Note: the PDK is modified. The flow below ran on IHP SG13G2 with a modified .lib file, in which the cells' delays, pin capacitances and power were randomly rescaled. The results are therefore not those of the original IHP SG13G2. The other PDK files (.lef, .gds, wire RC) are unchanged.

--- src/rtl/source_read_4_16.sv ---
// source_read_4_16
//   Reads one stored 944-byte raw frame (FRAME_WORDS x 128-bit words) from one
//   of four source RAMs and re-serialises it as an 8-bit valid/ready stream.
//   frame_idx[3:2] picks the RAM, frame_idx[1:0] the frame slot inside it.
//
// Ports
//   sys_clk, rst_n          clock, asynchronous active-low reset
//   frame_req, frame_idx    read request (sampled in IDLE) and frame index
//   frame_busy, frame_done  frame in progress / one-cycle completion pulse
//   source_ram_rden         one-hot read enable towards the four RAMs
//   source_ram_address      four 8-bit address lanes {slot, word}
//   source_ram_q            four 128-bit read-data lanes (lane n = RAM n)
//   byte_out, byte_valid,   byte stream with valid/ready handshake
//   byte_ready
//   byte_sof, byte_eof      first / last byte qualifiers
//   checksum,               mod-256 byte sum of the frame and its qualifier,
//   checksum_valid          present only with SOURCE_READ_CHKSUM_EN defined,
//                           otherwise tied to zero
module source_read_4_16 #(
  parameter int unsigned RD_LATENCY  = 2,
  parameter int unsigned FRAME_WORDS = 59
) (
  input  logic         sys_clk,
  input  logic         rst_n,
  input  logic         frame_req,
  input  logic [3:0]   frame_idx,
  output logic         frame_busy,
  output logic         frame_done,
  output logic [3:0]   source_ram_rden,
  output logic [31:0]  source_ram_address,
  input  logic [511:0] source_ram_q,
  output logic [7:0]   byte_out,
  output logic         byte_valid,
  input  logic         byte_ready,
  output logic         byte_sof,
  output logic         byte_eof,
  output logic [7:0]   checksum,
  output logic         checksum_valid
);

  typedef enum logic [1:0] {
    IDLE,
    FETCH,
    STREAM,
    DONE
  } state_e;

  localparam logic [6:0] FRAME_WORDS_W = 7'(FRAME_WORDS);
  localparam logic [9:0] LAST_BYTE     = 10'(FRAME_WORDS * 16 - 1);
  localparam logic [2:0] LAT           = 3'(RD_LATENCY);

  state_e       state_q, state_d;
  logic [3:0]   idx_q, idx_d;
  logic [6:0]   word_cnt_q, word_cnt_d;
  logic [2:0]   lat_q, lat_d;
  logic [127:0] pf_q, pf_d;
  logic         pf_vld_q, pf_vld_d;
  logic [127:0] sh_q, sh_d;
  logic [4:0]   sh_cnt_q, sh_cnt_d;
  logic [9:0]   byte_cnt_q, byte_cnt_d;

  logic         accept;
  logic         active;
  logic         issue;
  logic         capture;
  logic         xfer;
  logic         sh_free;
  logic [127:0] q_lane;

  // Read-data lane of the latched RAM
  always_comb begin
    q_lane = source_ram_q[127:0];
    case (idx_q[3:2])
      2'd0: q_lane = source_ram_q[127:0];
      2'd1: q_lane = source_ram_q[255:128];
      2'd2: q_lane = source_ram_q[383:256];
      2'd3: q_lane = source_ram_q[511:384];
      default: q_lane = source_ram_q[127:0];
    endcase
  end

  always_comb begin
    accept  = (state_q == IDLE) && frame_req;
    active  = (state_q == FETCH) || (state_q == STREAM);
    // lat_q counts down to the capture cycle; nonzero means a read is in flight
    issue   = active && !pf_vld_q && (lat_q == '0) && (word_cnt_q < FRAME_WORDS_W);
    capture = (lat_q == 3'd1);
    xfer    = byte_valid && byte_ready;
    // Shift register can take a new word now, or as its 16th byte leaves
    sh_free = (sh_cnt_q == '0) || (xfer && (sh_cnt_q == 5'd1));
  end

  always_comb begin
    state_d    = state_q;
    idx_d      = idx_q;
    word_cnt_d = word_cnt_q;
    lat_d      = lat_q;
    pf_d       = pf_q;
    pf_vld_d   = pf_vld_q;
    sh_d       = sh_q;
    sh_cnt_d   = sh_cnt_q;
    byte_cnt_d = byte_cnt_q;

    if (lat_q != '0) begin
      lat_d = lat_q - 3'd1;
    end
    if (issue) begin
      lat_d      = LAT;
      word_cnt_d = word_cnt_q + 7'd1;
    end

    if (xfer) begin
      sh_d       = {sh_q[119:0], 8'h00};
      sh_cnt_d   = sh_cnt_q - 5'd1;
      byte_cnt_d = byte_cnt_q + 10'd1;
    end

    // Returning data bypasses the prefetch buffer when the shift register is
    // free and nothing is waiting ahead of it; this keeps first-byte latency
    // at 2+RD_LATENCY and the stream gapless.
    if (sh_free) begin
      if (pf_vld_q) begin
        sh_d     = pf_q;
        sh_cnt_d = 5'd16;
        pf_vld_d = 1'b0;
      end else if (capture) begin
        sh_d     = q_lane;
        sh_cnt_d = 5'd16;
      end
    end
    if (capture && !(sh_free && !pf_vld_q)) begin
      pf_d     = q_lane;
      pf_vld_d = 1'b1;
    end

    case (state_q)
      IDLE: begin
        if (accept) begin
          idx_d      = frame_idx;
          word_cnt_d = '0;
          byte_cnt_d = '0;
          state_d    = FETCH;
        end
      end
      FETCH: begin
        if (xfer && byte_eof) begin
          state_d = DONE;
        end else if (byte_valid) begin
          state_d = STREAM;
        end
      end
      STREAM: begin
        if (xfer && byte_eof) begin
          state_d = DONE;
        end
      end
      DONE: begin
        state_d = IDLE;
      end
      default: state_d = IDLE;
    endcase
  end

  always_ff @(posedge sys_clk or negedge rst_n) begin
    if (!rst_n) begin
      state_q    <= IDLE;
      idx_q      <= '0;
      word_cnt_q <= '0;
      lat_q      <= '0;
      pf_q       <= '0;
      pf_vld_q   <= 1'b0;
      sh_q       <= '0;
      sh_cnt_q   <= '0;
      byte_cnt_q <= '0;
    end else begin
      state_q    <= state_d;
      idx_q      <= idx_d;
      word_cnt_q <= word_cnt_d;
      lat_q      <= lat_d;
      pf_q       <= pf_d;
      pf_vld_q   <= pf_vld_d;
      sh_q       <= sh_d;
      sh_cnt_q   <= sh_cnt_d;
      byte_cnt_q <= byte_cnt_d;
    end
  end

  always_comb begin
    frame_busy         = (state_q != IDLE);
    frame_done         = (state_q == DONE);
    source_ram_rden    = issue ? (4'b0001 << idx_q[3:2]) : '0;
    source_ram_address = issue ? {4{idx_q[1:0], word_cnt_q[5:0]}} : '0;
    byte_valid         = (sh_cnt_q != '0);
    byte_out           = sh_q[127:120];
    byte_sof           = byte_valid && (byte_cnt_q == '0);
    byte_eof           = byte_valid && (byte_cnt_q == LAST_BYTE);
  end

`ifdef SOURCE_READ_CHKSUM_EN
  logic [7:0] chk_q, chk_d;

  always_comb begin
    chk_d = chk_q;
    if (accept) begin
      chk_d = '0;
    end else if (xfer) begin
      chk_d = chk_q + byte_out;
    end
  end

  always_ff @(posedge sys_clk or negedge rst_n) begin
    if (!rst_n) begin
      chk_q <= '0;
    end else begin
      chk_q <= chk_d;
    end
  end

  always_comb begin
    checksum       = chk_q;
    checksum_valid = (state_q == DONE);
  end
`else
  always_comb begin
    checksum       = '0;
    checksum_valid = 1'b0;
  end
`endif

endmodule

--- config.mk ---
export PLATFORM = ihp-sg13g2
export DESIGN_NAME = source_read_4_16
export DESIGN_NICKNAME = d
export VERILOG_FILES = /design/src/rtl/source_read_4_16.sv
export SDC_FILE = /design/constraint.sdc
export NUM_CORES = 1
export LEC_CHECK = 0
export BUFFER_PORTS_ARGS = -buffer_cell sg13g2_buf_4
export CORE_MARGIN = 17
export CORE_UTILIZATION = 42
export DETAILED_ROUTE_END_ITERATION = 16
export LIB_FILES = /design/modified/sg13g2_stdcell_typ_1p20V_25C.lib
export PLACE_DENSITY = 0.71
export SLEW_MARGIN = 20
export SYNTH_ARGS = -nofsm -noshare
export SYNTH_HDL_FRONTEND = slang
export SYNTH_SLANG_ARGS = --single-unit
--- constraint.sdc ---
create_clock -name sys_clk -period 1.26 [get_ports sys_clk]
set_input_delay 0.063 -clock sys_clk [delete_from_list [all_inputs] [get_ports sys_clk]]
set_output_delay 0.063 -clock sys_clk [all_outputs]
set_load 0.005 [all_outputs]
--- ihp-sg13g2_excerpts/config.mk ---
# Excerpt of ihp-sg13g2/config.mk
# The design's config.mk overrides what is set with ?=.
export DONT_USE_CELLS += \
sg13g2_lgcp_1 \
sg13g2_sighold \
sg13g2_slgcp_1 \
sg13g2_dfrbp_2
export MIN_ROUTING_LAYER    ?= Metal2
export MAX_ROUTING_LAYER    ?= Metal5
--- ihp-sg13g2_excerpts/tech.lef ---
# Excerpt of ihp-sg13g2/lef/sg13g2_tech.lef
LAYER Metal1
  TYPE ROUTING ;
  DIRECTION HORIZONTAL ;
  PITCH 0.42 ;
  WIDTH 0.16 ;
END Metal1
LAYER Metal2
  TYPE ROUTING ;
  DIRECTION VERTICAL ;
  PITCH 0.48 ;
  WIDTH 0.20 ;
END Metal2
LAYER Metal3
  TYPE ROUTING ;
  DIRECTION HORIZONTAL ;
  PITCH 0.42 ;
  WIDTH 0.20 ;
END Metal3
LAYER Metal4
  TYPE ROUTING ;
  DIRECTION VERTICAL ;
  PITCH 0.48 ;
  WIDTH 0.20 ;
END Metal4
LAYER Metal5
  TYPE ROUTING ;
  DIRECTION HORIZONTAL ;
  PITCH 0.42 ;
  WIDTH 0.20 ;
END Metal5
# Excerpt of ihp-sg13g2/lef/sg13g2_stdcell.lef
SITE CoreSite
  CLASS CORE ;
  SIZE 0.48 BY 3.78 ;
END CoreSite
--- ihp-sg13g2_excerpts/setRC.tcl ---
# Excerpt of ihp-sg13g2/setRC.tcl
# kohm/um and pF/um, for estimates until the routed wires are extracted.
set_layer_rc -layer Metal2 -resistance 2.53519E-03 -capacitance 1.69121E-04
set_layer_rc -layer Metal3 -resistance 1.54329E-03 -capacitance 1.82832E-04
set_layer_rc -layer Metal4 -resistance 6.31424E-04 -capacitance 1.66454E-04
set_layer_rc -layer Metal5 -resistance 6.84051E-04 -capacitance 8.57431E-05
set_wire_rc -signal -resistance 2.07259E-03 -capacitance 1.73072E-04
set_wire_rc -clock -resistance 2.48603E-03 -capacitance 1.44812E-04
--- ihp-sg13g2_excerpts/modified/cells.lib ---
/* modified .lib: these are not the original PDK's values */
/* Excerpt of the modified library that the flow read. It holds, for a selection of cell families,
   the type with the most total area after synthesis of the first run. It also covers part of the
   worst setup path after layout of the first run. Some of that path's arcs have their delay table,
   with only the index points near the path's slews and loads. Of an arc's conditions, only those
   that set its delay on the path are kept. Further tables are examples, with their first few index
   points only. Other cells, attributes and tables are omitted. */
/* /design/modified/sg13g2_stdcell_typ_1p20V_25C.lib (modified) */
library (sg13g2_stdcell_typ_1p20V_25C) {
  delay_model : table_lookup;
  capacitive_load_unit (1,pf);
  leakage_power_unit : "1pW";
  time_unit : "1ns";
  voltage_unit : "1V";
  input_threshold_pct_fall : 50;
  input_threshold_pct_rise : 50;
  nom_voltage : 1.2;
  output_threshold_pct_fall : 50;
  output_threshold_pct_rise : 50;
  slew_lower_threshold_pct_fall : 20;
  slew_lower_threshold_pct_rise : 20;
  slew_upper_threshold_pct_fall : 80;
  slew_upper_threshold_pct_rise : 80;
  power_lut_template (POWER_7x7ds1) {
    variable_1 : input_transition_time;
    variable_2 : total_output_net_capacitance;
  }
  lu_table_template (TIMING_DELAY_7x7ds1) {
    variable_1 : input_net_transition;
    variable_2 : total_output_net_capacitance;
  }
  power_lut_template (passive_POWER_7x1ds1) {
    variable_1 : input_transition_time;
  }
  cell (sg13g2_a22oi_1) {
    area : 10.8486;
    cell_leakage_power : 122.201;
    pin (Y) {
      direction : "output";
      function : "!((A1*A2)+(B1*B2))";
      max_capacitance : 0.3;
      timing () {
        related_pin : "A1";
        timing_sense : negative_unate;
        timing_type : combinational;
        cell_rise (TIMING_DELAY_7x7ds1) {
          index_1 ("0.0186, 0.0966, 0.174");
          index_2 ("0.001, 0.0234");
          values ( \
            "0.0297414, 0.102053", \
            "0.0451154, 0.120371", \
            "0.0542578, 0.135618" \
          );
        }
      }
      internal_power () {
        related_pin : "B2";
        rise_power (POWER_7x7ds1) {
          index_1 ("0.0186, 0.0966");
          index_2 ("0.001, 0.0234");
          values ( \
            "0.00261978, 0.00286716", \
            "0.00235169, 0.00263824" \
          );
        }
      }
    }
    pin (A1) {
      direction : "input";
      capacitance : 0.0036933;
    }
    pin (A2) {
      direction : "input";
      capacitance : 0.00368387;
    }
    pin (B1) {
      direction : "input";
      capacitance : 0.00361507;
    }
    pin (B2) {
      direction : "input";
      capacitance : 0.00358831;
    }
  }
  cell (sg13g2_and2_1) {
    area : 9.072;
    cell_leakage_power : 64.6767;
    pin (X) {
      direction : "output";
      function : "(A*B)";
      max_capacitance : 0.3;
      timing () {
        related_pin : "B";
        timing_sense : positive_unate;
        timing_type : combinational;
        cell_rise (TIMING_DELAY_7x7ds1) {
          index_1 ("0.0186, 0.0966, 0.174");
          index_2 ("0.001, 0.0234, 0.039");
          values ( \
            "0.0595261, 0.117354, 0.153969", \
            "0.0854969, 0.143988, 0.18065", \
            "0.103202, 0.1627, 0.19941" \
          );
        }
      }
    }
    pin (A) {
      direction : "input";
      capacitance : 0.00333075;
    }
    pin (B) {
      direction : "input";
      capacitance : 0.00332232;
    }
  }
  cell (sg13g2_buf_16) {
    area : 45.36;
    cell_leakage_power : 678.841;
    pin (X) {
      direction : "output";
      function : "A";
      max_capacitance : 4.8;
    }
    pin (A) {
      direction : "input";
      capacitance : 0.0175614;
    }
  }
  cell (sg13g2_buf_4) {
    area : 14.5152;
    pin (X) {
      direction : "output";
      function : "A";
      max_capacitance : 1.2;
      timing () {
        related_pin : "A";
        timing_sense : positive_unate;
        timing_type : combinational;
        cell_rise (TIMING_DELAY_7x7ds1) {
          index_1 ("0.0186, 0.0966, 0.174");
          index_2 ("0.001, 0.0936");
          values ( \
            "0.0439349, 0.0908126", \
            "0.0697884, 0.117399", \
            "0.0880828, 0.137227" \
          );
        }
      }
    }
    pin (A) {
      direction : "input";
      capacitance : 0.00381321;
    }
  }
  cell (sg13g2_dfrbpq_1) {
    area : 48.9888;
    cell_leakage_power : 270.573;
    pin (Q) {
      direction : "output";
      function : "IQ";
      max_capacitance : 0.3;
      timing () {
        related_pin : "CLK";
        timing_sense : non_unate;
        timing_type : rising_edge;
        cell_rise (TIMING_DELAY_7x7ds1) {
          index_1 ("0.0186, 0.0966");
          index_2 ("0.0234, 0.039, 0.0648");
          values ( \
            "0.146227, 0.174816, 0.22225", \
            "0.171403, 0.200068, 0.247266" \
          );
        }
      }
    }
    pin (CLK) {
      direction : "input";
      capacitance : 0.00318513;
      internal_power () {
        rise_power (passive_POWER_7x1ds1) {
          index_1 ("0.0186, 0.0966, 0.174");
          values ( \
            "0.017233, 0.0166304, 0.0166716" \
          );
        }
      }
    }
    pin (D) {
      direction : "input";
      capacitance : 0.00163256;
    }
    pin (RESET_B) {
      direction : "input";
      capacitance : 0.00584966;
    }
    ff (IQ,IQN) {
      clear : "RESET_B'";
      clocked_on : "CLK";
      next_state : "D";
    }
  }
  cell (sg13g2_inv_1) {
    area : 5.4432;
    cell_leakage_power : 44.7323;
    pin (Y) {
      direction : "output";
      function : "!(A)";
      max_capacitance : 0.3;
      timing () {
        related_pin : "A";
        timing_sense : negative_unate;
        timing_type : combinational;
        cell_rise (TIMING_DELAY_7x7ds1) {
          index_1 ("0.0186, 0.0966, 0.174");
          index_2 ("0.001, 0.0234");
          values ( \
            "0.0191252, 0.0789541", \
            "0.0370451, 0.118462", \
            "0.0459971, 0.149758" \
          );
        }
      }
    }
    pin (A) {
      direction : "input";
      capacitance : 0.00392841;
    }
  }
  cell (sg13g2_mux4_1) {
    area : 38.1024;
    cell_leakage_power : 362.681;
    pin (X) {
      direction : "output";
      function : "(A0*(!S0*!S1))+(A1*(S0*!S1))+(A2*(!S0*S1))+(A3*(S0*S1))";
      max_capacitance : 0.3;
      timing () {
        related_pin : "A0";
        timing_sense : positive_unate;
        timing_type : combinational;
        cell_rise (TIMING_DELAY_7x7ds1) {
          index_1 ("0.0186, 0.0966");
          index_2 ("0.001, 0.0234");
          values ( \
            "0.116869, 0.184599", \
            "0.144879, 0.212724" \
          );
        }
      }
      internal_power () {
        related_pin : "S1";
        rise_power (POWER_7x7ds1) {
          index_1 ("0.0186, 0.0966");
          index_2 ("0.001, 0.0234, 0.039");
          values ( \
            "0.0113034, 0.0117582, 0.0118277", \
            "0.0117494, 0.0123003, 0.0123364" \
          );
        }
      }
    }
    pin (A0) {
      direction : "input";
      capacitance : 0.00319976;
    }
    pin (A1) {
      direction : "input";
      capacitance : 0.0031737;
    }
    pin (A2) {
      direction : "input";
      capacitance : 0.00319821;
    }
    pin (A3) {
      direction : "input";
      capacitance : 0.00326923;
    }
    pin (S0) {
      direction : "input";
      capacitance : 0.0094861;
    }
    pin (S1) {
      direction : "input";
      capacitance : 0.00577076;
    }
  }
  cell (sg13g2_nand3_1) {
    area : 9.072;
    cell_leakage_power : 53.1827;
    pin (Y) {
      direction : "output";
      function : "!(A*B*C)";
      max_capacitance : 0.3;
      timing () {
        related_pin : "B";
        timing_sense : negative_unate;
        timing_type : combinational;
        cell_fall (TIMING_DELAY_7x7ds1) {
          index_1 ("0.0186, 0.0966, 0.174");
          index_2 ("0.001, 0.0234, 0.039");
          values ( \
            "0.032522, 0.115072, 0.171803", \
            "0.0483735, 0.13607, 0.193086", \
            "0.0588265, 0.155313, 0.213325" \
          );
        }
      }
    }
    pin (A) {
      direction : "input";
      capacitance : 0.00397408;
    }
    pin (B) {
      direction : "input";
      capacitance : 0.0041531;
    }
    pin (C) {
      direction : "input";
      capacitance : 0.00411125;
    }
  }
  cell (sg13g2_nor2_1) {
    area : 7.2576;
    cell_leakage_power : 37.3156;
    pin (Y) {
      direction : "output";
      function : "!(A+B)";
      max_capacitance : 0.3;
    }
    pin (A) {
      direction : "input";
      capacitance : 0.0040137;
    }
    pin (B) {
      direction : "input";
      capacitance : 0.00385316;
    }
  }
  cell (sg13g2_nor2_2) {
    area : 10.8864;
    pin (Y) {
      direction : "output";
      function : "!(A+B)";
      max_capacitance : 0.3;
      timing () {
        related_pin : "A";
        timing_sense : negative_unate;
        timing_type : combinational;
        cell_rise (TIMING_DELAY_7x7ds1) {
          index_1 ("0.174, 0.3294, 0.6408");
          index_2 ("0.0234, 0.039");
          values ( \
            "0.125369, 0.163469", \
            "0.154817, 0.198637", \
            "0.197849, 0.2536" \
          );
        }
      }
    }
    pin (A) {
      direction : "input";
      capacitance : 0.00766038;
    }
    pin (B) {
      direction : "input";
      capacitance : 0.0073977;
    }
  }
  cell (sg13g2_o21ai_1) {
    area : 9.072;
    cell_leakage_power : 107.644;
    pin (Y) {
      direction : "output";
      function : "!((A1+A2)*B1)";
      max_capacitance : 0.3;
      timing () {
        related_pin : "A1";
        timing_sense : negative_unate;
        timing_type : combinational;
        cell_rise (TIMING_DELAY_7x7ds1) {
          index_1 ("0.0186, 0.0966, 0.174");
          index_2 ("0.001, 0.0234, 0.039");
          values ( \
            "0.0481259, 0.161011, 0.238308", \
            "0.0686508, 0.184343, 0.261844", \
            "0.0819965, 0.204311, 0.282095" \
          );
        }
      }
    }
    pin (A1) {
      direction : "input";
      capacitance : 0.00404586;
    }
    pin (A2) {
      direction : "input";
      capacitance : 0.00400872;
    }
    pin (B1) {
      direction : "input";
      capacitance : 0.00385156;
    }
  }
  cell (sg13g2_or2_1) {
    area : 9.072;
    cell_leakage_power : 94.2139;
    pin (X) {
      direction : "output";
      function : "(A+B)";
      max_capacitance : 0.3;
      timing () {
        related_pin : "A";
        timing_sense : positive_unate;
        timing_type : combinational;
        cell_rise (TIMING_DELAY_7x7ds1) {
          index_1 ("0.0186, 0.0966, 0.174");
          index_2 ("0.001, 0.0234, 0.039");
          values ( \
            "0.040584, 0.0880855, 0.119357", \
            "0.0673419, 0.11522, 0.14653", \
            "0.0845978, 0.133102, 0.164382" \
          );
        }
      }
    }
    pin (A) {
      direction : "input";
      capacitance : 0.00320937;
    }
    pin (B) {
      direction : "input";
      capacitance : 0.00298626;
    }
  }
  cell (sg13g2_tielo) {
    area : 7.2576;
    cell_leakage_power : 35.8658;
    pin (L_LO) {
      direction : "output";
      function : "0";
    }
  }
  cell (sg13g2_xor2_1) {
    area : 14.5152;
    cell_leakage_power : 79.4713;
    pin (X) {
      direction : "output";
      function : "(A^B)";
      max_capacitance : 0.3;
      timing () {
        related_pin : "B";
        timing_sense : positive_unate;
        timing_type : combinational;
        when : "!A";
        cell_rise (TIMING_DELAY_7x7ds1) {
          index_1 ("0.0966, 0.174");
          index_2 ("0.001, 0.0234");
          values ( \
            "0.0828173, 0.184732", \
            "0.099425, 0.201399" \
          );
        }
      }
    }
    pin (A) {
      direction : "input";
      capacitance : 0.00764121;
    }
    pin (B) {
      direction : "input";
      capacitance : 0.00683036;
    }
  }
}
The following results are with the modified .lib, not the original.
* After elaboration in Yosys (flattened, before gate mapping)
Cells that the tools add are included.
** Cells by class
- Add/subtract/negate cells :: 4
- $lt $le $gt $ge :: 1
- Eq/ne operators :: 12
- Shifts and indexed selects :: 1
- Muxes and demuxes :: 26
- Reductions and logical operators :: 27
** Operator list (count)
- $mux W128 :: 4
- $pmux W128 S4 :: 1
- $mux W32 :: 1
- $mux W10 :: 3
- $mux W7 :: 3
- $mux W5 :: 4
- $logic_and A1 B1 Y1 :: 11
- $add A10 B1 Y10 const B :: 1
- $eq A10 B10 Y1 const B :: 1
- $logic_not A10 Y1 :: 1
- $eq A2 B2 Y1 const B :: 4
- $mux W2 :: 4
- $pmux W2 S4 :: 1
- $add A7 B1 Y7 const B :: 1
- $lt A7 B6 Y1 const B :: 1
- $mux W3 :: 2
- $reduce_bool A2 Y1 :: 3
- $eq A5 B1 Y1 const B :: 1
- $logic_not A5 Y1 :: 1
- $reduce_bool A5 Y1 :: 1
- $sub A5 B1 Y5 const B :: 1
- $eq A2 B1 Y1 const B :: 2
- $logic_not A2 Y1 :: 2
- $mux W4 :: 1
- 13 further kinds :: 16
** Storage, ports and cells
- Register bits after elaboration :: 288
- Bits of input ports :: 520
- Output and inout port bits :: 58

* Depth between registers and ports, before layout
Gate-level depths: netlist of the first run.
- Depth after elaboration :: 8
- Gate-level depth with buffers :: 10
- Depth with buffers taken out :: 6

* Worst setup path after synthesis of the first run
Ideal clock, no wire load.
- Path type :: register to register
- Start point :: register byte_cnt_q[2]
- End point :: register byte_cnt_q[9]
- Library setup time :: 0.078 ns
- Arrival time :: 0.746 ns
- Required time :: 1.182 ns
- Path slack :: 0.437 ns
- Stages on the path, launching flop included :: 8
- Buffers on the path :: 2
- Period minus slack after synthesis :: 0.823 ns
- Cell sequence :: dfrbpq_1 > buf_8 > and4_1 > buf_8 > and4_2 > and4_1 > xnor2_1 > nor2_1
** On the way
- Word-level cells in the longest chain between the ends :: 4
** RTL lines
- start, declared :: line 60 : logic [9:0] byte_cnt_q, byte_cnt_d;
- start signal, assigned :: line 184 : byte_cnt_q <= byte_cnt_d;
- $add A10 B1 Y10 * :: line 115 : byte_cnt_d = byte_cnt_q + 10'd1;
- $mux W10 * :: line 112 : if (xfer) begin
- $mux W10 :: line 138 : if (accept) begin
- $mux W10 * :: line 136 : case (state_q)
- named net byte_cnt_d[9] :: line 60
Mark *: on every way through the listed nets, which the timed path passes. The rest lies on a longest branch.
A chain may end at the register's enable or synchronous reset.

* Final worst setup path of the first run
- Start point :: register state_q[0]
- End point :: output port source_ram_address[24]
** On the way
- Word-level cells in the longest chain between the ends :: 6
- Elaborated cells between the ends (all ways) :: 7
** RTL lines
- start, declared :: line 52 : state_e state_q, state_d;
- start signal, assigned :: line 176 : state_q <= state_d;
- $eq A2 B1 Y1 / $eq A2 B2 Y1 (equally long branches) :: line 84 : active = (state_q == FETCH) || (state_q == STREAM);
- $logic_or A1 B1 Y1 * :: line 84
- $logic_and A1 B1 Y1 * (3 in series) :: line 86 : issue = active && !pf_vld_q && (lat_q == '0) && (word_cnt_q < FRAME_WORDS_W);
- $mux W32 * :: line 192 : source_ram_address = issue ? {4{idx_q[1:0], word_cnt_q[5:0]}} : '0;
- end, declared :: line 30 : output logic [31:0] source_ram_address,
Mark *: on every way between the ends. The rest lies on a longest branch, timed or not.

* Use of the excerpt's cells after synthesis of the first run
** Instances and area
- dfrbpq_1 :: count 288, area 14108.8 um^2
- mux4_1 :: count 128, area 4877.1 um^2
- a22oi_1 :: count 128, area 1388.6 um^2
- o21ai_1 :: count 135, area 1224.7 um^2
- and2_1 :: count 131, area 1188.4 um^2
- buf_16 :: count 23, area 1043.3 um^2
- buf_4 :: count 21, area 304.8 um^2
- nor2_1 :: count 21, area 152.4 um^2
- nand3_1 :: count 15, area 136.1 um^2
- xor2_1 :: count 8, area 116.1 um^2
- nor2_2 :: count 4, area 43.5 um^2
- inv_1 :: count 7, area 38.1 um^2
- or2_1 :: count 3, area 27.2 um^2
- tielo :: count 1, area 7.3 um^2
- types not in the excerpt (20) :: count 463, area 6036.5 um^2
- total :: count 1376, area 30693.0 um^2

* Slew, load and delay along the final worst setup path of the first run
Extracted parasitics: loads include the wires, and delays are computed at the effective capacitance, not at the whole load.
** Launch
- Path type :: register to output
- Clock arrival at the launching flip-flop :: 0.1723 ns
** Arc by arc
- dfrbpq_1 :: arc CLK to Q, transitions rise to rise, wire delay to the input 0.0000 ns, input slew 0.0152 ns, fanout 7, load capacitance 0.0365 pF, cell delay 0.1689 ns, arrival at the output 0.3412 ns
- xor2_1 :: arc B to X, transitions rise to rise, wire delay to the input 0.0003 ns, input slew 0.1011 ns, fanout 1, load capacitance 0.0052 pF, cell delay 0.1027 ns, arrival at the output 0.4443 ns
- nand3_1 :: arc B to Y, transitions rise to fall, wire delay to the input 0.0000 ns, input slew 0.0568 ns, fanout 6, load capacitance 0.0338 pF, cell delay 0.1630 ns, arrival at the output 0.6074 ns
- nor2_2 :: arc A to Y, transitions fall to rise, wire delay to the input 0.0004 ns, input slew 0.1784 ns, fanout 7, load capacitance 0.0371 pF, cell delay 0.1595 ns, arrival at the output 0.7672 ns
- buf_1 :: arc A to X, transitions rise to rise, wire delay to the input 0.0006 ns, input slew 0.1375 ns, fanout 6, load capacitance 0.0260 pF, cell delay 0.1039 ns, arrival at the output 0.8717 ns
- and2_1 :: arc B to X, transitions rise to rise, wire delay to the input 0.0001 ns, input slew 0.0697 ns, fanout 5, load capacitance 0.0250 pF, cell delay 0.1385 ns, arrival at the output 1.0103 ns
- buf_4 :: arc A to X, transitions rise to rise, wire delay to the input 0.0002 ns, input slew 0.0921 ns, fanout 1, load capacitance 0.0088 pF, cell delay 0.0722 ns, arrival at the output 1.0827 ns
** End of the path
- Arrival time :: 1.0828 ns
- Required time :: 1.1970 ns
- Path slack :: 0.1142 ns

The following results are with the modified .lib, not the original.
==> flow_summary.ini, run 1 <==
[sta]
drv_fanout = 0
fin_ws_ns = 0.114
fin_crit_sh_pct = 90.9
slew_violations = 0
relSlewSlack_pct = 87.2
min_period_ns = 1.15
timing.fmax_mhz = 873
finalSetupTns_ns = 0
setup_violations = 0
worst_slew_pin_slew_ns = 0.320
rsz0062_at_grt = no
clock_skew_ns = 0.00715
hold_viol_final = 0

[pwr]
p_clk_share_pct = 15.4
p_leak_nw = 1460
power.switching_w = 0.0104
ir_worst_vdd_uv = 30200
power_frac_seq_pct = 53.4
pwr-share-comb_pct = 31.2
internal_power_w = 0.0439
powerDensity_nw_per_um2 = 1360
swShare_pct = 19.1

[final_layout]
fill_cells = 3677
final_common_cell = buf_4
area_growth_pct = 30.2
drive_gt1_share_pct = 33.1
antenna_cells = 0
fin_nets = 2582
fin_util_pct = 55.2
ff_latch_area_um2 = 14100
multi_input_area_um2 = 13300
mostFrequentLayoutCells = buf_4, dfrbpq_1, buf_1

[critical_path]
crit_chain = xor2_1, nand3_1, nor2_2, buf_1, and2_1, buf_4
rr_endpoint = sh_q[23]
critPathBufInv = 2
crit_arrival_ns = 1.08
worstSetupEndpointType = output pin
startpoint_type = flop
slowest_stage = dfrbpq_1
reg2reg_slack_ns = 0.18
criticalPathCategory = flop to output pin
cpPeakStageDelay_ns = 0.17
r2r_cells = 6
cp_top_family = simple AND/OR/NAND/NOR gates
r2r_start = sh_cnt_q[2]
cp.required_ns = 1.20
worst-path-max-fanout = 7

[die]
initial_utilization_pct = 42.4
rows = 71
pin_count = 578
fp.dieArea_um2 = 92600
core_area_um2 = 72400
die_x_um = 304
taps = 0
dieHeight_um = 304

[clocking]
cts.reportedPaths.clkPinSlew_ns = 0.02
cts_tree = built
hold_buffers = 0
cts.path.max_buffers = 3
h-tree-depth = 3
clock_latency_ns = 0.18
postCtsSetupBuffers = 0
cts_buffers = 45
cts.sinks = 288
cts-root-buf = buf_8
cts_resized = 0

[grt]
overflow = 0
grt_max_degree = 9
grt_pass1_vias = 14400
antenna_found_initial = 0
grt_pass1_wl_mm = 109
grtUsageTotal_pct = 10.1

[worst_hold_path]
hold_class = input pin to flop
hold_start = frame_idx[0]
whs_endpoint = idx_q[0]
min_delay_path_depth = 2

[job]
maxCapViolations = 0

[placed_design]
gp_congestion = 0.621
dp_hpwl_mm = 62.5
numPortBuffers = 568
post-place-ws_ns = 0.158

[yosys]
synth_comb_area_leader = multiplexers
synth_seq_cells = 288
synth_compound_area_share_pct = 12.2
synth_top_area_share_pct = 46.0
synthMuxAreaShare_pct = 23.8
netlist_area_um2 = 30700
synth-simple-area-share_pct = 6.77
yosys.cell_types.count = 34
syn_inst = 1376
synthXorXnorAreaFrac_pct = 0.709
synth.avg_cell_area_um2 = 22.3
yosysWarnings = 1
synth_ff_type = dfrbpq_1
synth.yosys.seq_area_share_pct = 46.0
yosysTopAreaCell = dfrbpq_1
synth_top_cells_by_area = dfrbpq_1, mux4_1, mux2_1

[drt]
drc = 0
drtIter0Drc = 599
drtAntennaViolNets = 0
avgRoutedWirePerCell_um = 35.9
dr.pass1.iters = 5
wirelength_mm = 74.0
vias_per_cell = 6.38
vias = 13200

[run_status]
outcome = completed
## synthesized netlist by cell type (4+ instances only)
library cell / number
nor2_1: 21
buf_16: 23
o21ai_1: 135
buf_4: 21
xor2_1: 8
and2_1: 131
buf_2: 37
nor3_1: 5
mux2_1: 133
nand2_1: 17
inv_1: 7
a22oi_1: 128
and4_1: 6
mux4_1: 128
buf_1: 64
nor2_2: 4
nand3b_1: 4
xnor2_1: 7
a21oi_1: 126
nand3_1: 15
buf_8: 44
dfrbpq_1: 288
## final cells by class
cell class | count | share of cell area, %
multi-input cells | 890 | 33.4
flip-flops and latches | 288 | 35.3
inverters | 8 | 0.123
clock buffers | 49 | 5.07
tie cells | 9 | 0.163
repair buffers | 820 | 25.9
## metrics by stage
step / total power [W] / hold slack [ns] / cells / cell area, µm²
6_report: 0.0543 / 0.0349 / 2064 / 40000
4_1_cts: 0.0545 / 0.0120 / 2064 / 40000
5_1_grt: 0.0560 / 0.00767 / 2064 / 40000
2_1_floorplan: 0.0429 / 0.127 / 1384 / 30800
3_5_place_dp: 0.0460 / 0.182 / 2015 / 37900
3_3_place_gp: 0.0457 / 0.181 / 2015 / 37900
## registers in the layout (all words and copies together), names as in the netlist, 2 cells and up
name and count:
pf_q 128, sh_q 128, byte_cnt_q 10, word_cnt_q 7, sh_cnt_q 5, idx_q 4, lat_q 3, state_q 2
## kinds of logic (layout without fill, tap and decap cells)
family                    after synthesis  after routing
AOI/OAI and AO/OA                     389            389
DFF                                   288            288
muxes                                 261            261
and+or+nand+nor                       225            225
buffers and inverters                 197            877
xor gates and xnor gates               15             15
other                                   1              9
## worst max path at each step
stage / from / to / slack [ns] / depth (start not counted)
5_1_grt: state_q[0] / source_ram_address[24] / 0.02 / 6
3_5_place_dp: sh_cnt_q[2] / sh_q[23] / 0.16 / 6
6_report: state_q[0] / source_ram_address[24] / 0.11 / 6
2_1_floorplan: byte_cnt_q[2] / byte_cnt_q[9] / 0.44 / 7
3_3_place_gp: sh_cnt_q[2] / sh_q[18] / 0.21 / 6
4_1_cts: state_q[0] / source_ram_address[24] / 0.09 / 6
## power by group through the flow
stage | clock network [W] | logic [W] | registers [W]
floorplan | 0 | 0.0145 | 0.0284
global placement | 0 | 0.0167 | 0.0290
detailed placement | 0 | 0.0170 | 0.0291
CTS | 0.00842 | 0.0170 | 0.0290
global route | 0.00875 | 0.0180 | 0.0293
finish | 0.00837 | 0.0170 | 0.0290
## routing by layer
| metal | global-route usage (%) | up-vias | wire, µm |
|---|---|---|---|
| Metal3 | 15.4 | 163 | 31300 |
| Metal5 | 0 | - | 2 |
| Metal1 | - | 6860 | - |
| Metal4 | 0.0413 | 2 | 1090 |
| Metal2 | 25.9 | 6138 | 41600 |
(Power assumes the default switching activity.)
==> inputs of run 2 (changes only) <==
--- a/config.mk
+++ b/config.mk
@@ -10,7 +10,8 @@
 export CORE_UTILIZATION = 42
 export DETAILED_ROUTE_END_ITERATION = 16
 export LIB_FILES = /design/modified/sg13g2_stdcell_typ_1p20V_25C.lib
-export PLACE_DENSITY = 0.71
+export PLACE_DENSITY = 0.74
+export REMOVE_ABC_BUFFERS = 1
 export SLEW_MARGIN = 20
 export SYNTH_ARGS = -nofsm -noshare
 export SYNTH_HDL_FRONTEND = slang
==> constraint.sdc (replaced) <==
create_clock -name sys_clk -period 1.05 [get_ports sys_clk]
set_input_delay 0.0525 -clock sys_clk [delete_from_list [all_inputs] [get_ports sys_clk]]
set_output_delay 0.0525 -clock sys_clk [all_outputs]
set_load 0.005 [all_outputs]
The following results are with the modified .lib, not the original.
==> run 2 against run 1 <==
  * Sequential cell count did not move
  * Critical path type unchanged
  * Count of clock-buffer cells in the layout unchanged
  * Highest routed layer is now Metal4
  * Largest cell class unchanged
  * Clock power increased by 21%
  * Largest power group unchanged
==> flow_summary.ini, run 2 (synthesis gave the netlist of run 1 again) <==
[run_status]
outcome = completed

[job]
maxCapViolations = 0

[drt]
dr.pass1.iters = 5
vias = 13300
drt-metal2-wl_mm = 39.6
wl_metal4_mm = 1.13
avgRoutedWirePerCell_um = 35.4
vias_per_cell = 6.36
metal3_length_mm = 33.4
drtIter0Drc = 620
drtAntennaViolNets = 0
wirelength_mm = 74.1
drc = 0

[critical_path]
criticalPathCategory = flop to output pin
crit_arrival_ns = 0.93
worstSetupEndpointType = output pin
worst-path-max-fanout = 7
cp.required_ns = 1.00
startpoint_type = flop

[sta]
clock_skew_ns = 0.00561
relSlewSlack_pct = 91.0
fin_crit_sh_pct = 93.3
drv_fanout = 0
setup_violations = 0
slew_violations = 0
hold_viol_final = 0
rsz0062_at_grt = no
holdWs_ns = 0.0241
fin_ws_ns = 0.0708
min_period_ns = 0.979
worst_slew_pin_slew_ns = 0.225
timing.fmax_mhz = 1020

[grt]
antenna_found_initial = 0
grt_pass1_wl_mm = 111
grtUsageTotal_pct = 10.1
overflow = 0
grt_pass1_vias = 14700
grt_max_degree = 9

[die]
initial_utilization_pct = 42.4
fp.dieArea_um2 = 92600
dieHeight_um = 304
rows = 71
die_x_um = 304
pin_count = 578
core_area_um2 = 72400
taps = 0

[clocking]
cts_tree = built
cts.sinks = 288
clock_latency_ns = 0.18
cts_buffers = 45
cts.reportedPaths.clkPinSlew_ns = 0.02
cts-root-buf = buf_8
cts.path.max_buffers = 3
h-tree-depth = 3

[final_layout]
mostFrequentLayoutCells = buf_4, dfrbpq_1, buf_1
ff_latch_area_um2 = 14100
antenna_cells = 0
design_area_um2 = 40500
fill_cells = 3640
reg.largest.list = pf_q x128, sh_q x128, byte_cnt_q x10
drive_gt1_share_pct = 35.1
fin_util_pct = 55.9
multi_input_area_um2 = 13400
fin_nets = 2615
area_growth_pct = 31.9
final_common_cell = buf_4

[placed_design]
gp_congestion = 0.628
numPortBuffers = 568
post-place-ws_ns = 0.0699
dp_hpwl_mm = 61.8
place_area_um2 = 38400

[worst_hold_path]
hold_class = input pin to flop

[pwr]
powerDensity_nw_per_um2 = 1630
p_leak_nw = 1450
ir_worst_vdd_uv = 25200
run 2: cell types whose count changed in the layout (fill, tap and decap cells not counted), sizes merged:
cell         before  now
buf             869  901
dlygate4sd3       0    1
run 2: path summary, 6_finish.rpt:
path	start	end	slack [ns]	depth (start not counted)
setup / recovery	lat_q[0]	source_ram_rden[3]	0.07	7
hold / removal	frame_idx[0]	idx_q[0]	0.02	2
setup reg to reg	sh_cnt_q[2]	pf_q[127]	0.09	7
hold reg to reg	sh_q[2]	sh_q[2]	0.18	2
max in group asynchronous	rst_n	sh_q[111]	0.66	4
min in group asynchronous	rst_n	pf_q[71]	0.12	2
run 2: timing repair:
item	4_1_cts	5_1_grt
gates resized for setup	0	7
pin swaps	1	3
hold buffers	0	1
endpoints found under the hold margin	0	1
endpoints found under the setup margin	13	44
setup buffers	4	2
cloned	0	0
run 2: layout make-up:
cell class                 count  area share (%)
inverter                       8           0.121
sequential                   288            34.8
tie                            9           0.161
multi-input combinational    890            33.0
timing repair buffer         853            26.9
clock buffer                  49            5.00
run 2: through the flow:
stage | power (W) | cells | setup TNS (ns)
after global placement | 0.0553 | 2040 | 0
after detailed placement | 0.0558 | 2041 | 0
final | 0.0658 | 2097 | 0
after floorplan | 0.0478 | 1195 | -667.22
after global routing | 0.0680 | 2097 | 0
after CTS | 0.0660 | 2094 | 0
run 2: power breakdown:
group / total, W / switching [W] / internal (W)
clock: 0.0101 / 0.00341 / 0.00667
sequential: 0.0347 / 0.00175 / 0.0329
combinational: 0.0211 / 0.00755 / 0.0135
total: 0.0658 / 0.0127 / 0.0531
run 2: worst max-delay path, cell delays in order (launching register included):
cell      delay [ns]
dfrbpq_1        0.16
nor3_1          0.10
nand3_1         0.09
nor2_2          0.12
buf_2           0.08
buf_1           0.04
and3_1          0.10
buf_4           0.06
run 2: per-layer routing:
| layer | global-route usage (%) | vias to the layer above | share of wire, % |
|---|---|---|---|
| Metal5 | 0 | - | 0 |
| Metal4 | 0.0735 | 0 | 1.5 |
| Metal3 | 16.2 | 204 | 45 |
| Metal2 | 25.1 | 6210 | 53 |
| Metal1 | - | 6933 | - |
==> inputs of run 3 (changes only) <==
--- a/config.mk
+++ b/config.mk
@@ -6,11 +6,13 @@
 export NUM_CORES = 1
 export LEC_CHECK = 0
 export BUFFER_PORTS_ARGS = -buffer_cell sg13g2_buf_4
+export CELL_PAD_IN_SITES_DETAIL_PLACEMENT = 0
+export CELL_PAD_IN_SITES_GLOBAL_PLACEMENT = 2
 export CORE_MARGIN = 17
-export CORE_UTILIZATION = 42
+export CORE_UTILIZATION = 33
 export DETAILED_ROUTE_END_ITERATION = 16
 export LIB_FILES = /design/modified/sg13g2_stdcell_typ_1p20V_25C.lib
-export PLACE_DENSITY = 0.74
+export PLACE_DENSITY = 0.83
 export REMOVE_ABC_BUFFERS = 1
 export SLEW_MARGIN = 20
 export SYNTH_ARGS = -nofsm -noshare
The following results are with the modified .lib, not the original.
==> run 3 against run 2 <==
  * Via count decreased by 2.2%
  * Cell count increased by 0.48%
  * Cell area increased by 0.94%
  * Critical path depth unchanged
  * Sequential share of layout area decreased by 0.32 points
  * Die area increased by 24%
  * Register-to-register slack improved by 0.03 ns
  * Sequential cell count unchanged
  * Global-route usage decreased by 1.9 points
  * Utilization decreased by 12 points
  * Worst setup slack improved by 0.024 ns
  * Critical endpoint is now source_ram_rden[0]
  * Largest power group unchanged
==> flow_summary.ini, run 3 (synthesis gave the netlist of run 1 again) <==
[sta]
setup_violations = 0
worst_slew_pin_slew_ns = 0.235
drv_fanout = 0
timing.fmax_mhz = 1050
clock_skew_ns = 0.00459
slew_violations = 0
fin_crit_sh_pct = 91.0
min_period_ns = 0.955
relSlewSlack_pct = 90.6
rsz0062_at_grt = no
hold_viol_final = 0

[final_layout]
mostFrequentLayoutCells = buf_4, dfrbpq_1, buf_1
drive_gt1_share_pct = 34.6
fin_nets = 2625
antenna_cells = 0
final_common_cell = buf_4
area_growth_pct = 33.2
reg.largest.list = pf_q x128, sh_q x128, byte_cnt_q x10
design_area_um2 = 40900

[clocking]
h-tree-depth = 3
cts_tree = built
cts.reportedPaths.clkPinSlew_ns = 0.01
cts.path.max_buffers = 3
cts_buffers = 45
cts-root-buf = buf_16
clock_latency_ns = 0.16
cts.sinks = 288

[critical_path]
startpoint_type = flop
worstSetupEndpointType = output pin
cp.required_ns = 1.00
worst-path-max-fanout = 6
r2r_cells = 8
reg2reg_slack_ns = 0.12
crit_arrival_ns = 0.90
criticalPathCategory = flop to output pin

[grt]
grt_pass1_wl_mm = 111
grtUsageTotal_pct = 8.22
overflow = 0
grt_pass1_vias = 14800
grt_max_degree = 9
antenna_found_initial = 0

[pwr]
internal_power_w = 0.0539
powerDensity_nw_per_um2 = 1630
p_leak_nw = 2180
power_w = 0.0665
ir_worst_vdd_uv = 14200
swShare_pct = 19.0
power_frac_seq_pct = 52.1
power.switching_w = 0.0127
p_clk_share_pct = 16.3
pwr-share-comb_pct = 31.6

[die]
pin_count = 578
dieHeight_um = 339
rows = 80
core_area_um2 = 92000
taps = 0
initial_utilization_pct = 33.4
die_x_um = 339
fp.dieArea_um2 = 115000

[drt]
drtIter0Drc = 414
vias = 13100
wirelength_mm = 74.6
avgRoutedWirePerCell_um = 35.4
drtAntennaViolNets = 0
dr.pass1.iters = 4
vias_per_cell = 6.20
drc = 0

[job]
maxCapViolations = 0

[placed_design]
dp_hpwl_mm = 63.1
numPortBuffers = 568
gp_congestion = 0.622
place_area_um2 = 38600

[run_status]
outcome = completed

[worst_hold_path]
min_delay_path_depth = 2
hold_class = input pin to flop
==> run 3: changes by cell type in the layout (fill, tap and decap cells not counted), sizes merged <==
cell / delta
dlygate4sd3: +1
buf: +9
==> run 3: worst paths after layout <==
kind	startpoint	end
max	state_q[1]	source_ram_rden[0]
min	frame_idx[3]	idx_q[3]
max reg2reg	sh_cnt_q[2]	sh_q[7]
min reg2reg	sh_q[2]	sh_q[2]
max in group asynchronous	rst_n	pf_q[118]
min in group asynchronous	rst_n	pf_q[75]
==> run 3: power groups by stage <==
stage	Sequential [W]	Clock [W]	Combinational [W]
after floorplan	0.0347	0	0.0130
after global placement	0.0347	0	0.0208
after detailed placement	0.0348	0	0.0211
after CTS	0.0347	0.0110	0.0212
after global routing	0.0350	0.0114	0.0225
final	0.0346	0.0109	0.0210
==> run 3: cell type report <==
cell class,count,area [µm²]
Fill cell,5307,51100
Sequential cell,288,14100
Multi-Input combinational cell,890,13400
Timing Repair Buffer,863,11100
Clock buffer,49,2220
Tie cell,9,65.3
Inverter,8,49.0
==> run 3: layer usage <==
| metal | track usage, % | routed length (µm) | vias up |
|---|---|---|---|
| Metal4 | 0 | 265 | 0 |
| Metal5 | 0 | 0 | - |
| Metal1 | - | - | 6959 |
| Metal3 | 14.2 | 35700 | 79 |
| Metal2 | 19.1 | 38700 | 6015 |
==> run 3: critical path: stages (launching register included) <==
cell      delay [ns]
dfrbpq_1        0.17
xor2_1          0.11
nand3_1         0.05
buf_4           0.05
buf_1           0.08
nor3_1          0.12
nor2b_1         0.10
buf_4           0.06
==> run 3: metrics by stage <==
| step | util [%] | setup WS, ns | TNS (ns) | hold slack (ns) | instances |
|---|---|---|---|---|---|
| after floorplan | - | -2.52 | -667.22 | 0.117 | 1195 |
| after global placement | 41.9 | 0.149 | 0 | 0.178 | 2054 |
| after detailed placement | 41.9 | 0.121 | 0 | 0.181 | 2054 |
| after CTS | 44.4 | 0.00684 | 0 | 0.0108 | 2106 |
| after global routing | 44.4 | 0.000603 | 0 | 0.0174 | 2107 |
| final | 44.4 | 0.0950 | 0 | 0.0427 | 2107 |
==> run 3: what timing repair did <==
item | in CTS | in global routing
gates resized for setup | 1 | 2
endpoints found under the hold margin | 2 | 0
setup endpoints to repair | 32 | 30
hold buffers | 2 | 0
pin swaps | 1 | 1
setup buffers | 1 | 1
